--- config.mk ---
export PLATFORM = ihp-sg13g2
export DESIGN_NAME = mult_seq_shift_add_flat
export DESIGN_NICKNAME = d
export VERILOG_FILES = /design/src/rtl/mult_seq_shift_add_pkg.sv /design/src/rtl/mult_seq_shift_add_if.sv /design/src/rtl/mult_seq_shift_add_adder.sv /design/src/rtl/mult_seq_shift_add.sv /design/src/flat_wrapper.sv
export SDC_FILE = /design/constraint.sdc
export NUM_CORES = 1
export LEC_CHECK = 0
export BUFFER_PORTS_ARGS = -buffer_cell sg13g2_buf_4
export CORE_MARGIN = 35
export CORE_UTILIZATION = 54
export CTS_CLUSTER_DIAMETER = 150
export DETAILED_ROUTE_END_ITERATION = 12
export MAX_ROUTING_LAYER = Metal4
export PLACE_DENSITY = 0.78
export SLEW_MARGIN = 20
export SYNTH_ARGS = -nofsm -noshare
export SYNTH_HDL_FRONTEND = slang
export SYNTH_SLANG_ARGS = --single-unit
--- constraint.sdc ---
create_clock -name CLK -period 2.1 [get_ports CLK]
set_input_delay 0.105 -clock CLK [delete_from_list [all_inputs] [get_ports CLK]]
set_output_delay 0.105 -clock CLK [all_outputs]
set_load 0.01 [all_outputs]
--- src/rtl/mult_seq_shift_add_pkg.sv ---
// Shared definitions for the sequential shift-and-add multiplier: state
// encodings, counter sizing and the half-adder cell used by the ripple adder.
package mult_seq_shift_add_pkg;

    typedef logic [1:0] state_t;

    localparam state_t IDLE = 2'd0;
    localparam state_t CALC = 2'd1;
    localparam state_t DONE = 2'd2;

    // Iteration counter has to hold 0..N-1.
    function automatic int cnt_width(input int n);
        return (n < 2) ? 1 : $clog2(n);
    endfunction

    // Half-adder cell: returns {carry, sum}.
    function automatic logic [1:0] half_add(input logic a, input logic b);
        return {a & b, a ^ b};
    endfunction

endpackage

--- src/rtl/mult_seq_shift_add_if.sv ---
// Operand/product handshake bundle for mult_seq_shift_add.
interface mult_seq_shift_add_if #(
    parameter int BITWIDTH = 8
);

    // Both channels use valid/ready: a transfer happens on a rising clock edge
    // where VLD and RDY are both high; the source holds its data stable and
    // keeps VLD high until that edge, and RDY never depends on data values.
    logic                    IN_VLD;
    logic                    IN_RDY;
    logic [BITWIDTH-1:0]     A;
    logic [BITWIDTH-1:0]     B;
    logic [2*BITWIDTH-1:0]   DOUT;
    logic                    DOUT_VLD;
    logic                    DOUT_RDY;

    modport master (
        output IN_VLD, A, B, DOUT_RDY,
        input  IN_RDY, DOUT, DOUT_VLD
    );

    modport slave (
        input  IN_VLD, A, B, DOUT_RDY,
        output IN_RDY, DOUT, DOUT_VLD
    );

endinterface

--- src/rtl/mult_seq_shift_add_adder.sv ---
// N-bit combinational ripple-carry adder assembled from half-adder cells;
// each bit pairs two half adders and ORs their carries.
module adder_ripple_nbit
    import mult_seq_shift_add_pkg::*;
#(
    parameter int BITWIDTH = 8
) (
    input  logic [BITWIDTH-1:0] A,
    input  logic [BITWIDTH-1:0] B,
    input  logic                Cin,
    output logic [BITWIDTH-1:0] Q,
    output logic                Cout
);

    logic [BITWIDTH:0] carry;

    assign carry[0] = Cin;

    // Bit 0 starts from the plain half-adder cell; its second half adder only
    // absorbs Cin, which the multiplier ties low.
    for (genvar i = 0; i < BITWIDTH; i++) begin : g_bit
        logic [1:0] ha0;
        logic [1:0] ha1;
        assign ha0          = half_add(A[i], B[i]);
        assign ha1          = half_add(ha0[0], carry[i]);
        assign Q[i]         = ha1[0];
        assign carry[i+1]   = ha0[1] | ha1[1];
    end

    assign Cout = carry[BITWIDTH];

endmodule

--- src/rtl/mult_seq_shift_add.sv ---
// Sequential unsigned shift-and-add multiplier: one partial product per clock,
// valid/ready on operand and product sides, product after exactly N edges.
module mult_seq_shift_add
    import mult_seq_shift_add_pkg::*;
#(
    parameter int BITWIDTH = 8
) (
    input  logic                  CLK,
    input  logic                  nRST,
    mult_seq_shift_add_if.slave   bus,
    output logic                  BUSY,
    output state_t                dbg_state_o
);

    localparam int N  = BITWIDTH;
    localparam int CW = cnt_width(N);

    state_t           state_q, state_d;
    logic [N-1:0]     mcand_q, mcand_d;
    logic [2*N:0]     acc_q,   acc_d;
    logic [CW-1:0]    cnt_q,   cnt_d;
    logic [2*N-1:0]   dout_q,  dout_d;

    logic [N-1:0]     add_q;
    logic             add_c;
    logic [N:0]       step_sum;
    logic [2*N:0]     acc_shift;
    logic             last_iter;

    adder_ripple_nbit #(
        .BITWIDTH (N)
    ) u_adder (
        .A    (acc_q[2*N-1:N]),
        .B    (mcand_q),
        .Cin  (1'b0),
        .Q    (add_q),
        .Cout (add_c)
    );

    // acc_q[2N] is always zero at the start of an iteration, so the no-add path
    // matches {0, acc[2N-1:N]}; the full N+1-bit sum is kept before shifting.
    assign step_sum  = acc_q[0] ? {add_c, add_q} : acc_q[2*N:N];
    assign acc_shift = {1'b0, step_sum, acc_q[N-1:1]};
    assign last_iter = (cnt_q == CW'(N - 1));

    always_ff @(posedge CLK or negedge nRST) begin
        if (!nRST) begin
            state_q <= IDLE;
            mcand_q <= '0;
            acc_q   <= '0;
            cnt_q   <= '0;
            dout_q  <= '0;
        end else begin
            state_q <= state_d;
            mcand_q <= mcand_d;
            acc_q   <= acc_d;
            cnt_q   <= cnt_d;
            dout_q  <= dout_d;
        end
    end

    always_comb begin
        state_d = state_q;
        case (state_q)
            IDLE:    if (bus.IN_VLD) state_d = CALC;
            CALC:    if (last_iter)  state_d = DONE;
            DONE:    if (bus.DOUT_RDY) state_d = IDLE;
            default: state_d = IDLE;
        endcase
    end

    always_comb begin
        mcand_d = mcand_q;
        acc_d   = acc_q;
        cnt_d   = cnt_q;
        dout_d  = dout_q;
        case (state_q)
            IDLE: begin
                if (bus.IN_VLD) begin
                    mcand_d = bus.A;
                    acc_d   = {{(N+1){1'b0}}, bus.B};
                    cnt_d   = '0;
                end
            end
            CALC: begin
                acc_d = acc_shift;
                cnt_d = cnt_q + CW'(1);
                if (last_iter) dout_d = acc_shift[2*N-1:0];
            end
            default: ;
        endcase
    end

    always_comb begin
        bus.IN_RDY   = (state_q == IDLE);
        bus.DOUT_VLD = (state_q == DONE);
        BUSY         = (state_q == CALC) || (state_q == DONE);
    end

    assign bus.DOUT    = dout_q;
    assign dbg_state_o = state_q;

endmodule

--- src/flat_wrapper.sv ---
// flat-port wrapper written by rule: the top's interface ports become plain ports
module mult_seq_shift_add_flat import mult_seq_shift_add_pkg::*;
#(
    parameter int BITWIDTH = 8
)
  (CLK, nRST, BUSY, dbg_state_o, bus_IN_VLD, bus_A, bus_B, bus_DOUT_RDY, bus_IN_RDY, bus_DOUT, bus_DOUT_VLD);
  mult_seq_shift_add_if #(.BITWIDTH(BITWIDTH)) bus_i ();
  input  logic CLK;
  input  logic nRST;
  output logic BUSY;
  output state_t dbg_state_o;
  input wire logic [$bits(bus_i.IN_VLD)-1:0] bus_IN_VLD;
  input wire logic [$bits(bus_i.A)-1:0] bus_A;
  input wire logic [$bits(bus_i.B)-1:0] bus_B;
  input wire logic [$bits(bus_i.DOUT_RDY)-1:0] bus_DOUT_RDY;
  output wire logic [$bits(bus_i.IN_RDY)-1:0] bus_IN_RDY;
  output wire logic [$bits(bus_i.DOUT)-1:0] bus_DOUT;
  output wire logic [$bits(bus_i.DOUT_VLD)-1:0] bus_DOUT_VLD;
  assign bus_i.IN_VLD = bus_IN_VLD;
  assign bus_i.A = bus_A;
  assign bus_i.B = bus_B;
  assign bus_i.DOUT_RDY = bus_DOUT_RDY;
  assign bus_IN_RDY = bus_i.IN_RDY;
  assign bus_DOUT = bus_i.DOUT;
  assign bus_DOUT_VLD = bus_i.DOUT_VLD;
  mult_seq_shift_add #(.BITWIDTH(BITWIDTH)) u_core (.CLK(CLK), .nRST(nRST), .bus(bus_i), .BUSY(BUSY), .dbg_state_o(dbg_state_o));
endmodule
==> impl_metrics.yaml, run 1 <==
run_status:
  outcome: "completed"
power:
  p_leak_nw: 195.7
  ir_drop_v: 0.005775
  p_seq_share_pct: 53.4
  intPower_mw: 2.555
  p_per_area_mw_per_mm2: 709.3
  swShare_pct: 30.19
  fin_total_pwr_mw: 3.660
  p_switching_mw: 1.105
  comb_power_share_pct: 37.1
  clkPwrFrac_pct: 9.5
global_route:
  gr-total-overflow: 0
  grtUsageTotal_pct: 6.384
  antenna_found_initial: 0
  grt_max_degree: 9
  grt_pass1_vias: 2070
  grt_pass1_wl_mm: 13.44
cts:
  clock_path_buffers: 2
  cts_hold_buffers: 0
  cts_root_buf: "buf_4"
  cts_buffers: 9
  cts_tree: "built"
  cts_resized: 0
  cts.clk_slew.worst_paths_ps: 40
  cts_setup_buffers: 0
  cts_sinks: 45
  htree_levels: 3
  clk_latency_ps: 230
synth:
  synth_fp_nets: 284
  yosys_most_used_dff: "dfrbpq_1"
  yosysSeqAreaShare_pct: 50.38
  avgSynthCellArea_sq_um: 16.58
  netlist_instances: 264
  ys_ff_latch: 45
  synth_cell_types: 30
  syn_area_sq_mm: 0.004376
  ys_warn_count: 1
min_path:
  hold_end: "u_core.dbg_state_o[1]"
  hp-class: "input pin to register"
  worstHoldStart: "bus_DOUT_RDY"
  holdPathStages: 2
finish:
  fin_cells: 328
  nets: 347
  n_antenna_cell: 0
  areaGrowthSynthToFinish_pct: 17.91
  layout_commonest_cell: "buf_4"
  multi_input_area_sq_mm: 0.001969
  regArea_sq_mm: 0.002205
  final_cell_mix: "buf_4, dfrbpq_1, nand2_1"
  nFillCells: 401
  drive_above_1_share_pct: 16.46
  stdcell_area_sq_mm: 0.005160
routing:
  ant_nets: 0
  dr.pass1.iters: 4
  drt-total-wl_mm: 8.689
  drcViolationCount: 0
  vias: 1987
  wl_per_cell_microns: 26.49
  drt_iter0_markers: 66
  avgViaCountPerCell: 6.058
floorplan:
  nWellTaps: 0
  core.rowCount: 23
  fp.coreArea_sq_mm: 0.007804
  die_h_microns: 160.0
  design.die.area_sq_mm: 0.02561
  start_util_pct: 56.08
  die_w_microns: 160.0
  ios: 41
critical_path:
  critPathLaunchType: "register"
  path_max_fanout: 5
  end_kind: "register"
  crit_arrival_ps: 1660
  r2r_slack_ps: 550
  rr_endpoint: "u_core.bus.DOUT[12]"
  cp.required_ps: 2210
  r2r-start: "u_core.acc_q[8]"
  rr_worst_depth: 7
  crit_type: "register to register"
sta:
  tightest_slew_ps: 385.5
  maxSlewHeadroom_pct: 84.63
  finalSetupViolCount: 0
  slew_violations: 0
  hold_viol: 0
  rsz0062_at_grt: "no"
  layout_min_cycle_time_ps: 1549
  skew_ps: 4.426
  period_share_pct: 73.78
  fin_setup_tns_ps: 0
  hold_ws_ps: 26.73
  max_freq_mhz: 645.4
  drv_fanout: 0
placement:
  dp.cells: 316
  postPlaceCellArea_sq_mm: 0.005013
  portBuffers: 40
  gp_congestion: 0.6341
  place.detailed.hpwl_mm: 6.972
flow_run:
  drv_cap: 0
## flip-flops by register name, summed over array words and instances (netlist names)
signal and cells:
u_core.cnt_q 3, u_core.bus.DOUT 16, u_core.acc_q 16, u_core.dbg_state_o 2, u_core.mcand_q 8
## power by group through the flow
stage               sequential, mW  combinational (mW)  clock, mW
floorplan                     1.93               0.911          0
global placement              1.96                1.34          0
detailed placement            1.97                1.37          0
CTS                           1.95                1.38      0.361
global route                  1.99                1.51      0.392
finish                        1.96                1.36      0.348
## how the worst max path moves through the flow
stage | start | end | slack (ps) | depth (start not counted)
floorplan | u_core.acc_q[8] | u_core.bus.DOUT[12] | 770 | 7
global placement | u_core.dbg_state_o[0] | u_core.bus.DOUT[13] | 650 | 6
detailed placement | u_core.acc_q[8] | u_core.bus.DOUT[12] | 580 | 7
CTS | u_core.acc_q[8] | u_core.bus.DOUT[12] | 560 | 7
global route | u_core.acc_q[8] | u_core.bus.DOUT[12] | 450 | 7
finish | u_core.acc_q[8] | u_core.bus.DOUT[12] | 550 | 7
## worst max-delay path, stage by stage, from the launching register on
cell and delay, ps:
dfrbpq_1 240, and2_1 130, a221oi_1 90, a21o_1 180, a221oi_1 310, xor2_1 250, nand4_1 160, nand3_1 60
## routing by layer
| metal | vias up | wire, microns | global-route usage [%] |
|---|---|---|---|
| Metal5 | - | 0 | - |
| Metal2 | 875 | 4519 | 11.54 |
| Metal4 | 0 | 243 | 0 |
| Metal3 | 37 | 3926 | 7.354 |
| Metal1 | 1075 | - | - |
## through the flow
step	worst slack, ps	utilization [%]
6_report	550.5	66.12
5_1_grt	448.1	66.12
4_1_cts	559.7	66.12
3_5_place_dp	581.8	64.24
3_3_place_gp	653.1	64.24
2_1_floorplan	773.3	-
## cells in the mapped netlist (all sizes together) (2+ instances only)
cell	n	area [sq um]
a21o	8	101.6
a221oi	5	72.58
nor3	4	36.29
buf	11	110.7
a21oi	14	132.5
a22oi	5	54.24
nand4	5	54.43
mux2	18	332.0
nand2	39	283.0
xor2	4	58.06
nor2b	5	45.36
dfrbpq	45	2204
nor2	14	101.6
and3	4	50.80
or4	2	29.03
nand2b	4	36.29
or2	3	27.22
nand3	14	127.0
inv	17	92.53
and2	8	72.58
o21ai	27	244.9
or3	2	27.22
xnor2	4	58.06
## cell type report
class	instances	area share, %
Clock buffer	9	2.532
Clock inverter	3	0.3165
Inverter	17	1.793
Multi-Input combinational cell	191	38.15
Sequential cell	45	42.72
Timing Repair Buffer	63	14.49
## logic make-up (layout without fill, tap and decap cells)
group / after synthesis / count (layout) / synth area share (%)
multiplexers: 18 / 18 / 7.587
XOR/XNOR: 8 / 8 / 2.654
AND/OR/NAND/NOR: 106 / 106 / 20.90
flip-flops: 45 / 45 / 50.38
AO/OA/AOI/OAI: 59 / 59 / 13.84
buffers and inverters: 28 / 92 / 4.644
No activity file was read; power rests on OpenSTA's default activity.
==> run 2, diff against run 1 <==
- clock period: 2.1 -> 1.55 ns (I/O delays scaled with it)
==> run 2 against run 1 <==
  * Worst setup slack got worse by 430 ps
  * Non-clock buffer count rose by 3
  * Register-to-register slack worse by 430 ps
  * Cell count grew 0.91%
  * Core utilization is 0.65 points higher
  * Critical path depth is 1 higher
  * Clock power increased by 34%
  * Critical endpoint is now u_core.acc_q[12]
  * Highest routed layer unchanged
==> impl_metrics.yaml, run 2 (same netlist as run 1, synthesis figures left out) <==
placement:
  dp_slack_ps: 94.64
  portBuffers: 40
  gp_congestion: 0.6320
  place.detailed.hpwl_mm: 7.052
  postPlaceCellArea_sq_mm: 0.005046
sta:
  hold_viol: 0
  maxSlewHeadroom_pct: 85.13
  tightest_slew_ps: 372.9
  finalSetupViolCount: 0
  slew_violations: 0
  max_freq_mhz: 698.0
  fin_setup_tns_ps: 0
  drv_fanout: 0
  rsz0062_at_grt: "no"
  period_share_pct: 92.43
  setup_ws_ps: 117.4
  hold_ws_ps: 40.94
  skew_ps: 7.322
  layout_min_cycle_time_ps: 1433
cts:
  cts_root_buf: "buf_4"
  clock_path_buffers: 2
  cts_tree: "built"
  clk_latency_ps: 230
  htree_levels: 3
  cts_sinks: 45
  cts_buffers: 9
  cts.clk_slew.worst_paths_ps: 50
  cts_setup_buffers: 0
critical_path:
  critPathBufInv: 1
  rr_worst_depth: 8
  crit_start: "u_core.mcand_q[0]"
  slowest_delay_ps: 240
  critPathLaunchType: "register"
  path_cells: "and2_1, a221oi_1, a21o_1, a221oi_1, buf_2, xor2_1, a21o_1, nand3_1"
  r2r-start: "u_core.mcand_q[0]"
  r2r_slack_ps: 120
  end_kind: "register"
  rr_endpoint: "u_core.acc_q[12]"
  crit_type: "register to register"
  path_max_fanout: 5
  crit_arrival_ps: 1540
  cp_slowest_cell: "dfrbpq_1"
  crit_family: "compound AO/OA/AOI/OAI gates"
  cp.required_ps: 1650
power:
  ir_drop_v: 0.008508
  fin_total_pwr_mw: 4.984
  swShare_pct: 30.10
  comb_power_share_pct: 37.1
  p_switching_mw: 1.500
  clkPwrFrac_pct: 9.4
  p_leak_nw: 196.0
  p_per_area_mw_per_mm2: 956.4
  p_seq_share_pct: 53.5
  intPower_mw: 3.483
finish:
  areaGrowthSynthToFinish_pct: 19.07
  n_antenna_cell: 0
  layout_commonest_cell: "buf_4"
  stdcell_area_sq_mm: 0.005211
  final_cell_mix: "buf_4, dfrbpq_1, nand2_1"
  nets: 350
  drive_above_1_share_pct: 17.22
floorplan:
  die_w_microns: 160.0
  nWellTaps: 0
  core.rowCount: 23
  design.die.area_sq_mm: 0.02561
  fp.coreArea_sq_mm: 0.007804
  start_util_pct: 56.08
  die_h_microns: 160.0
  ios: 41
global_route:
  gr-total-overflow: 0
  grt_pass1_wl_mm: 13.53
  antenna_found_initial: 0
  grtUsageTotal_pct: 6.441
  grt_pass1_vias: 2052
  grt_max_degree: 9
min_path:
  holdPathStages: 2
  hp-class: "input pin to register"
  hold_end: "u_core.mcand_q[4]"
  worstHoldStart: "bus_A[4]"
run_status:
  outcome: "completed"
routing:
  drcViolationCount: 0
  dr.pass1.iters: 4
  vias: 2056
  drt_iter0_markers: 99
  wl_per_cell_microns: 26.64
  drt-total-wl_mm: 8.817
  ant_nets: 0
  avgViaCountPerCell: 6.211
flow_run:
  drv_cap: 0
## run 2: changes by cell type in the layout (fill, tap and decap cells not counted), sizes merged
cell | previous run | this run
buf | 72 | 74
dlygate4sd3 | 0 | 1
## run 2: cell type report
type	count	area (sq um)
Inverter	17	92.53
Timing Repair Buffer	66	798.3
Multi-Input combinational cell	191	1969
Clock inverter	3	16.33
Clock buffer	9	130.6
Sequential cell	45	2205
Fill cell	391	2593
## run 2: power by group through the flow
stage               sequential [mW]  clock [mW]  combinational [mW]
finish                         2.67       0.467                1.85
global route                   2.72       0.524                2.05
CTS                            2.67       0.482                1.87
detailed placement             2.69           0                1.86
global placement               2.67           0                1.82
floorplan                      2.62           0                1.23
## run 2: through the flow
stage | instances | util [%]
floorplan | 264 | -
global placement | 318 | 64.66
detailed placement | 318 | 64.66
CTS | 331 | 66.75
global route | 331 | 66.78
finish | 331 | 66.78
## run 2: timing repair
item                                    in CTS  in global routing
hold buffers                                 1                  0
endpoints found under the setup margin       0                  2
gates resized for setup                      0                  1
endpoints found under the hold margin        1                  0
## run 2: layer usage
metal   share of wire (%)  up-vias  routed length, microns  track usage [%]
Metal3                 45       45                    3999            7.434
Metal2                 51      929                    4524            11.62
Metal5                  0        -                       0                -
Metal1                  -     1082                       -                -
Metal4                3.3        0                     293                0
## run 2: worst max-delay path by stage
stage	to	slack, ps	cells after the start
2_1_floorplan	u_core.bus.DOUT[12]	220	7
3_3_place_gp	u_core.bus.DOUT[12]	190	8
3_5_place_dp	u_core.acc_q[12]	90	8
4_1_cts	u_core.acc_q[12]	100	8
5_1_grt	u_core.acc_q[12]	4	8
6_report	u_core.acc_q[12]	120	8
